===== config.mk =====
export PLATFORM = asap7
export DESIGN_NAME = v_in_position_sampler
export DESIGN_NICKNAME = d
export VERILOG_FILES = /design/src/rtl/v_in_position_sampler_pkg.sv /design/src/rtl/v_in_position_sampler_sat_counter.sv /design/src/rtl/v_in_position_sampler.sv
export SDC_FILE = /design/constraint.sdc
export NUM_CORES = 1
export LEC_CHECK = 0
export ABC_AREA = 1
export BUFFER_PORTS_ARGS = -buffer_cell BUFx2_ASAP7_75t_R
export CAP_MARGIN = 20
export CORE_AREA = 1 1 15.8 13.1
export CORNER = TC
export CTS_BUF_LIST = BUFx8_ASAP7_75t_R BUFx16f_ASAP7_75t_R
export DETAILED_ROUTE_END_ITERATION = 8
export DIE_AREA = 0 0 16.8 14.1
export PLACE_DENSITY = 0.57
export SLEW_MARGIN = 0
export SYNTH_ARGS = -nofsm -noshare
export SYNTH_HDL_FRONTEND = slang
export SYNTH_SLANG_ARGS = --single-unit

===== constraint.sdc =====
# times in ps, capacitances in fF
create_clock -name clk -period 300 [get_ports clk]
set_input_delay 30 -clock clk [delete_from_list [all_inputs] [get_ports clk]]
set_output_delay 30 -clock clk [all_outputs]
set_load 2 [all_outputs]

===== src/rtl/v_in_position_sampler_pkg.sv =====
// Shared types and constants for the video-in position sampler.
package v_in_pkg;

  typedef enum logic [1:0] {
    IDLE     = 2'd0,
    WAIT_SOF = 2'd1,
    WAIT_POS = 2'd2
  } state_t;

  localparam logic [1:0] ADDR_SNAP   = 2'd0;
  localparam logic [1:0] ADDR_CTRL   = 2'd1;
  localparam logic [1:0] ADDR_STATUS = 2'd2;
  localparam logic [1:0] ADDR_FRAMES = 2'd3;

  localparam int CTRL_EN_BIT      = 0;
  localparam int CTRL_ONESHOT_BIT = 1;
  localparam int CTRL_DECIM_LSB   = 8;

  localparam int SNAP_VALID_BIT   = 31;
  localparam int SNAP_Y_LSB       = 16;
  localparam int STATUS_BUSY_BIT  = 31;

endpackage


===== src/rtl/v_in_position_sampler_sat_counter.sv =====
// Counter with synchronous clear (priority over increment) and a
// build-time choice between saturating at all-ones or wrapping.
module sat_counter #(
  parameter int W        = 16,
  parameter bit SATURATE = 1'b1
) (
  input  logic         clk,
  input  logic         reset,
  input  logic         inc,
  input  logic         clr,
  output logic [W-1:0] count
);

  localparam logic [W-1:0] ONE = W'(1);

  // Count register: clear beats increment; saturate mode holds at all-ones.
  always_ff @(posedge clk) begin
    if (reset) begin
      count <= '0;
    end else if (clr) begin
      count <= '0;
    end else if (inc) begin
      if (SATURATE && (count == '1)) begin
        count <= count;
      end else begin
        count <= count + ONE;
      end
    end
  end

endmodule


===== src/rtl/v_in_position_sampler.sv =====
// Frame-synchronised capture of tracker (x, y) for the Nios, behind an
// Avalon-MM slave with snapshot, control, status and frame-count registers.
//
// state    | meaning
// ---------+-----------------------------------------------------------
// IDLE     | capture disabled
// WAIT_SOF | counting down decimated frames until the next start-of-frame
// WAIT_POS | selected frame running, waiting for its first pos_valid
module v_in_position_sampler
  import v_in_pkg::*;
#(
  parameter int POS_W   = 9,
  parameter int DECIM_W = 4,
  parameter int CNT_W   = 16
) (
  input  logic             clk,
  input  logic             reset,
  input  logic [1:0]       address,
  input  logic             read,
  input  logic             write,
  input  logic [31:0]      writedata,
  output logic [31:0]      readdata,
  input  logic [POS_W-1:0] pos_x,
  input  logic [POS_W-1:0] pos_y,
  input  logic             pos_valid,
  input  logic             frame_sync,
  output logic             snap_irq
);

  localparam logic [DECIM_W-1:0] DCNT_ONE = DECIM_W'(1);

  state_t             state, state_next;
  logic [DECIM_W-1:0] dcnt, dcnt_next;

  logic               ctrl_en;
  logic               ctrl_oneshot;
  logic [DECIM_W-1:0] ctrl_decim;

  logic [POS_W-1:0]   snap_x;
  logic [POS_W-1:0]   snap_y;
  logic               snap_valid;

  logic               capture;
  logic               oneshot_done;
  logic               wr_ctrl;
  logic               wr_status;
  logic               rd_snap;
  logic               ovr_inc;
  logic [CNT_W-1:0]   ovr_count;
  logic [CNT_W-1:0]   frame_count;
  logic [31:0]        rd_mux;
  logic               unused_wdata;

  assign wr_ctrl   = write && (address == ADDR_CTRL);
  assign wr_status = write && (address == ADDR_STATUS);
  assign rd_snap   = read  && (address == ADDR_SNAP);

  // A read landing on the same edge as a capture sees the old snapshot,
  // but the new one is still unread, so it is not an overrun.
  assign ovr_inc   = capture && snap_valid && !rd_snap;
  assign snap_irq  = snap_valid;

  assign unused_wdata = ^{writedata[31:CTRL_DECIM_LSB+DECIM_W],
                          writedata[CTRL_DECIM_LSB-1:CTRL_ONESHOT_BIT+1]};

  // State and decimation-counter registers.
  always_ff @(posedge clk) begin
    if (reset) begin
      state <= IDLE;
      dcnt  <= '0;
    end else begin
      state <= state_next;
      dcnt  <= dcnt_next;
    end
  end

  // Next-state logic; a frame_sync in WAIT_POS is evaluated after any
  // same-cycle capture, so decim=0 keeps waiting for the next position.
  always_comb begin
    state_next   = state;
    dcnt_next    = dcnt;
    capture      = 1'b0;
    oneshot_done = 1'b0;
    unique case (state)
      IDLE: begin
        if (ctrl_en) begin
          state_next = WAIT_SOF;
          dcnt_next  = '0;
        end
      end
      WAIT_SOF: begin
        if (frame_sync) begin
          if (dcnt == '0) begin
            state_next = WAIT_POS;
            dcnt_next  = ctrl_decim;
          end else begin
            dcnt_next  = dcnt - DCNT_ONE;
          end
        end
      end
      WAIT_POS: begin
        if (pos_valid) begin
          capture    = 1'b1;
          state_next = WAIT_SOF;
        end
        if (frame_sync) begin
          if (dcnt == '0) begin
            state_next = WAIT_POS;
            dcnt_next  = ctrl_decim;
          end else begin
            state_next = WAIT_SOF;
            dcnt_next  = dcnt - DCNT_ONE;
          end
        end
        if (pos_valid && ctrl_oneshot) begin
          state_next   = IDLE;
          oneshot_done = 1'b1;
        end
      end
      default: state_next = IDLE;
    endcase
    if (wr_ctrl && !writedata[CTRL_EN_BIT]) begin
      state_next = IDLE;
    end
  end

  // CTRL register; a completed one-shot clears the mode so CTRL reads back
  // idle, unless the CPU writes CTRL on that same edge.
  always_ff @(posedge clk) begin
    if (reset) begin
      ctrl_en      <= 1'b0;
      ctrl_oneshot <= 1'b0;
      ctrl_decim   <= '0;
    end else if (wr_ctrl) begin
      ctrl_en      <= writedata[CTRL_EN_BIT];
      ctrl_oneshot <= writedata[CTRL_ONESHOT_BIT];
      ctrl_decim   <= writedata[CTRL_DECIM_LSB +: DECIM_W];
    end else if (oneshot_done) begin
      ctrl_en      <= 1'b0;
      ctrl_oneshot <= 1'b0;
    end
  end

  // Snapshot register; a capture wins over the clear-on-read of valid.
  always_ff @(posedge clk) begin
    if (reset) begin
      snap_x     <= '0;
      snap_y     <= '0;
      snap_valid <= 1'b0;
    end else if (capture) begin
      snap_x     <= pos_x;
      snap_y     <= pos_y;
      snap_valid <= 1'b1;
    end else if (rd_snap) begin
      snap_valid <= 1'b0;
    end
  end

  sat_counter #(.W(CNT_W), .SATURATE(1'b1)) u_ovr_cnt (
    .clk   (clk),
    .reset (reset),
    .inc   (ovr_inc),
    .clr   (wr_status),
    .count (ovr_count)
  );

  sat_counter #(.W(CNT_W), .SATURATE(1'b0)) u_frame_cnt (
    .clk   (clk),
    .reset (reset),
    .inc   (frame_sync),
    .clr   (1'b0),
    .count (frame_count)
  );

  // Read-data mux; unused bits stay zero.
  always_comb begin
    rd_mux = '0;
    case (address)
      ADDR_SNAP: begin
        rd_mux[SNAP_VALID_BIT]         = snap_valid;
        rd_mux[SNAP_Y_LSB +: POS_W]    = snap_y;
        rd_mux[POS_W-1:0]              = snap_x;
      end
      ADDR_CTRL: begin
        rd_mux[CTRL_EN_BIT]                 = ctrl_en;
        rd_mux[CTRL_ONESHOT_BIT]            = ctrl_oneshot;
        rd_mux[CTRL_DECIM_LSB +: DECIM_W]   = ctrl_decim;
      end
      ADDR_STATUS: begin
        rd_mux[STATUS_BUSY_BIT] = (state != IDLE);
        rd_mux[CNT_W-1:0]       = ovr_count;
      end
      ADDR_FRAMES: begin
        rd_mux[CNT_W-1:0] = frame_count;
      end
      default: rd_mux = '0;
    endcase
  end

  // Registered read data, held while read is low.
  always_ff @(posedge clk) begin
    if (reset) begin
      readdata <= '0;
    end else if (read) begin
      readdata <= rd_mux;
    end
  end

endmodule

* Word level (Yosys, flattened, before mapping)
Index checks and enable logic that the tools add are counted.
** Operators by class
- Reductions and logical operators :: 22
- Equal/unequal tests :: 11
- Add/subtract/negate cells :: 3
- Bitwise logic cells :: 1
- Mux-type cells :: 28
** Operators with widths (number)
- $add A16 B1 Y16 const B :: 2
- $pmux W6 S3 :: 1
- $eq A16 B16 Y1 const B :: 1
- $pmux W4 S2 :: 2
- $mux W2 :: 7
- $mux W4 :: 3
- $mux W1 :: 9
- $mux W9 :: 1
- $pmux W3 S3 :: 1
- $pmux W2 S4 :: 1
- $reduce_bool A2 Y1 :: 4
- $logic_and A1 B1 Y1 :: 7
- $eq A2 B2 Y1 const B :: 3
- $ne A2 B2 Y1 const B :: 3
- $pmux W2 S3 :: 1
- $reduce_or A2 Y1 :: 3
- $eq A2 B1 Y1 const B :: 2
- $logic_not A2 Y1 :: 2
- $logic_not A4 Y1 :: 1
- $ne A4 B4 Y1 const B :: 1
- $pmux W1 S4 :: 1
- $reduce_and A4 Y1 :: 1
- $sub A4 B1 Y4 const B :: 1
- $reduce_and A3 Y1 :: 1
- other kinds (5) :: 6
** Storage, ports and cells
- Input bits :: 58
- Output and inout bits :: 33
- Bits in registers :: 89

* Longest topological paths before layout
- Depth after elaboration :: 5
- Depth in mapped cells :: 9
- Gate-level depth less buffers :: 8

* By module
Synthesis repeated with hierarchy kept, for this count alone.
** Unflattened totals
- Cells, all modules :: 595
- Area total of the unflattened synthesis :: 73.877 µm²
** Modules (own cells, without submodules)
- v_in_position_sampler :: cells each 336, seq. area each 16.621 µm², times used 1, area an instance 43.696 µm²
- sat_counter at u_ovr_cnt :: cells each 143, seq. area each 4.666 µm², times used 1, area an instance 16.009 µm²
- sat_counter at u_frame_cnt :: cells each 116, seq. area each 4.666 µm², times used 1, area an instance 14.172 µm²

* Worst setup path after synthesis
No wires, ideal clock.
- Path type :: register to register
- Start :: register u_ovr_cnt.count[0]
- End :: register u_ovr_cnt.count[10]
- Cell stages (with the launch flop) :: 8
- Path slack :: 34.0 ps
- Required time :: 278.5 ps
- Buffers on the path :: 1
- Arrival :: 244.5 ps
- Cells stage by stage :: DFFHQNx1 -> NOR2x2 -> NAND2x2 -> NOR2x1 -> AOI21x1 -> BUFx4f -> OAI21x1 -> AOI21x1
** On the way
- Longest elaborated chain between the ends :: 3
- Elaborated cells between the ends (all ways) :: 4
- Classes of those cells :: add/sub: 1; eq/ne: 1; bitwise: 1; reduce/logical: 1
** RTL lines
- start: declaration :: line v_in_position_sampler_sat_counter.sv:11 : output logic [W-1:0] count
- start signal: assignment :: line v_in_position_sampler_sat_counter.sv:24 : count <= count;
- start signal: assignment :: line v_in_position_sampler_sat_counter.sv:26 : count <= count + ONE;
- parallel branches: the longest is 3 deep, another holds $add A16 B1 Y16
Several ways; the timed one is not identified.
A chain may end at the register's enable or synchronous reset.

* Worst setup path in the final report
- Start :: register u_ovr_cnt.count[0]
- End :: register u_ovr_cnt.count[13]
The elaborated chain is that of the path after synthesis.

==> flow_metrics.py <==
metrics = {
    "place": {
        "numPortBuffers": 58,
        "finalWeightedCongestion": 0.557,
        "dp_hpwl_um": 1100,
        "dp.cells": 708,
    },
    "clock_network": {
        "cts_tree": "built",
        "cts_sinks": 89,
        "clk_pin_slew_ps": 19,
        "clk_path_buf_depth": 2,
        "clk_latency_ps": 56,
        "cts_resized": 0,
        "h-tree-depth": 3,
        "cts-root-buf": "BUFx8",
        "numCtsBuffers": 9,
    },
    "timing": {
        "setup-tns-final_ps": 0,
        "rsz0062_at_grt": "false",
        "max_slew_margin_pct": 64.1,
        "finalCriticalPeriod_ps": 286,
        "setup_viol": 0,
        "finalCritPeriodShare_pct": 95.2,
        "fmax_mhz": 3500,
        "hold_viol_final": 0,
        "skew_ps": 3.69,
        "worstMarginPinSlew_ps": 115,
        "drv_slew": 0,
    },
    "route": {
        "wl_um": 1450,
        "drc": 0,
        "antenna_left": 0,
        "wl_m2_um": 644,
        "vias_per_cell": 6.62,
        "wl_m3_um": 666,
        "first_pass_iters": 3,
        "wl_m4_um": 99,
        "vias": 4803,
        "drtIter0Drc": 36,
        "wl_per_cell_um": 2.00,
    },
    "worst_hold_path": {
        "holdPathStages": 2,
        "min_from": "writedata[11]",
        "hold_end": "ctrl_decim[3]",
        "hold_class": "primary input to flop",
    },
    "yosys": {
        "ys_ff_latch": 89,
        "synthFlopType": "DFFHQNx1",
        "synth.top_cells.by_count": "93 x INVx1, 89 x DFFHQNx1, 53 x NAND2x1",
        "yosysTopAreaCellShare_pct": 37.8,
        "synth_top_cell_by_area": "DFFHQNx1",
        "synthArstFlopShare_pct": 0,
        "ys_warn_count": 1,
        "synth.yosys.seq_area_share_pct": 37.8,
        "mappedNetlistArea_um2": 68.6,
        "avgSynthCellArea_um2": 0.122,
        "synthTopCellsByArea": "DFFHQNx1 38%, NAND2x1 6.8%, OA21x2 6.5%",
        "ys_types": 33,
        "synth_most_common_cell": "INVx1",
        "netlist_instances": 563,
    },
    "critical_path": {
        "r2r_start": "u_ovr_cnt.count[0]",
        "worst-path-max-fanout": 12,
        "crit_path_start_kind": "flop",
        "r2r_cells": 7,
        "worstSetupEndpointType": "flop",
        "crit_arrival_ps": 334,
        "critical_path_class": "flop to flop",
        "r2r_end": "u_ovr_cnt.count[13]",
        "cp.required_ps": 348,
        "r2r_slack_ps": 14,
    },
    "layout": {
        "fillCellCount": 922,
        "stdcell_count": 726,
        "area_delta_synth_final_pct": 14.5,
        "fin_nets": 691,
        "regArea_um2": 26.0,
        "num_antenna_cells": 0,
        "multi_input_area_um2": 36.1,
        "drive_gt1_share_pct": 32.6,
    },
    "power_and_ir_drop": {
        "ir_worst_vdd_v": 0.00277,
        "powerDensity_mw_per_mm2": 9590,
        "p_leak_nw": 71.3,
    },
    "global_routing": {
        "grt_pass1_vias": 4686,
        "groute.usage.overall_pct": 7.81,
        "overflow": 0,
        "grt_max_degree": 37,
        "grt_pass1_wl_um": 2330,
    },
    "run": {
        "drv_cap": 0,
    },
    "die": {
        "die_h_um": 14.1,
        "pin_count": 91,
        "placementRows": 44,
        "dieArea_um2": 237,
        "chipWidth_um": 16.8,
        "start_util_pct": 39.2,
        "core_um2": 175,
    },
    "outcome": {
        "status": "complete, no violations",
    },
}
-- where the power goes --
group	total [mW]	leakage (nW)	internal (mW)	switching, mW
logic	0.0776	47.7	0.0328	0.0447
registers	0.367	19.6	0.362	0.00515
clock network	0.309	4.01	0.175	0.134
-- registers in the layout (all words and copies together) (netlist names), 2 cells and up --
signal	cells
state	2
readdata	26
u_frame_cnt.count	16
ctrl_decim	4
u_ovr_cnt.count	16
dcnt	4
snap_x	9
snap_y	9
-- metal layers --
layer | up-vias | part of all wire, % | GRT usage [%]
M1 | 1962 | - | -
M2 | 2579 | 44 | 18.6
M3 | 207 | 46 | 14.7
M4 | 55 | 6.8 | 2.68
M5 | 0 | 2.8 | 1.98
M6 | 0 | 0 | 0
M7 | - | 0 | 0
-- repair_timing --
| item | 4_1_cts | 5_1_grt |
|---|---|---|
| hold buffers | 2 | 0 |
| endpoints found under the hold margin | 2 | 0 |
| setup buffers | 0 | 0 |
-- worst max-delay path, stage by stage (launching register included) --
cell and delay, ps:
DFFHQNx1 72, NOR2x2 31, NAND2x2 20, NOR2x1 19
AOI21x1 41, INVx2 50, NAND2x1 26, AOI21x1 14
-- worst max path at each step --
stage / from / end / slack, ps / cells past startpoint
5_1_grt: u_ovr_cnt.count[0] / u_ovr_cnt.count[11] / 4 / 7
3_5_place_dp: u_ovr_cnt.count[0] / u_ovr_cnt.count[13] / 21 / 7
2_1_floorplan: u_ovr_cnt.count[0] / u_ovr_cnt.count[10] / 34 / 7
6_report: u_ovr_cnt.count[0] / u_ovr_cnt.count[13] / 14 / 7
3_3_place_gp: u_ovr_cnt.count[0] / u_ovr_cnt.count[13] / 27 / 7
4_1_cts: u_ovr_cnt.count[0] / u_ovr_cnt.count[13] / 16 / 7
-- kinds of logic (layout without fill, tap and decap cells) --
kind of cell	Yosys count	count (layout)	synth area share (%)
other	1	6	0.0637
buffers and inverters	126	196	9.56
xor gates and xnor gates	9	9	2.10
and+or+nand+nor	173	173	23.2
DFF	89	89	37.8
AOI/OAI and AO/OA	165	165	27.2
-- area by class of cell --
cell class	instances	share of cell area [%]
Sequential cell	89	33.0
Multi-Input combinational cell	347	45.9
Timing Repair Buffer	84	8.39
Inverter	96	5.42
Clock inverter	3	0.371
Clock buffer	13	3.27
Tap cell	88	3.27
Tie cell	6	0.334
-- layout by cell type, fill, tap and decap left out, types with 17 or more instances in the layout --
master,synthesis,final
AND2x2,17,17
INVx1,93,92
OA211x2,21,21
DFFHQNx1,89,89
NOR2x1,45,45
BUFx3,1,22
AOI21x1,35,35
OR3x1,24,24
OA21x2,44,44
AO21x1,21,21
NAND2x1,53,53
BUFx2,27,60
-- per-stage QoR --
stage               power (mW)  hold slack, ps  instance area [µm²]  utilization [%]  worst slack [ps]
finish                   0.754            4.50                 78.6             44.9              14.4
global route             0.773            2.26                 78.6             44.9              3.99
CTS                      0.759            3.08                 78.6             44.9              15.9
detailed placement       0.457            57.7                 75.6             43.1              21.4
global placement         0.457            57.5                 75.6             43.1              26.8
floorplan                0.437            39.2                 68.9                -              34.0
(Power assumes the default switching activity.)
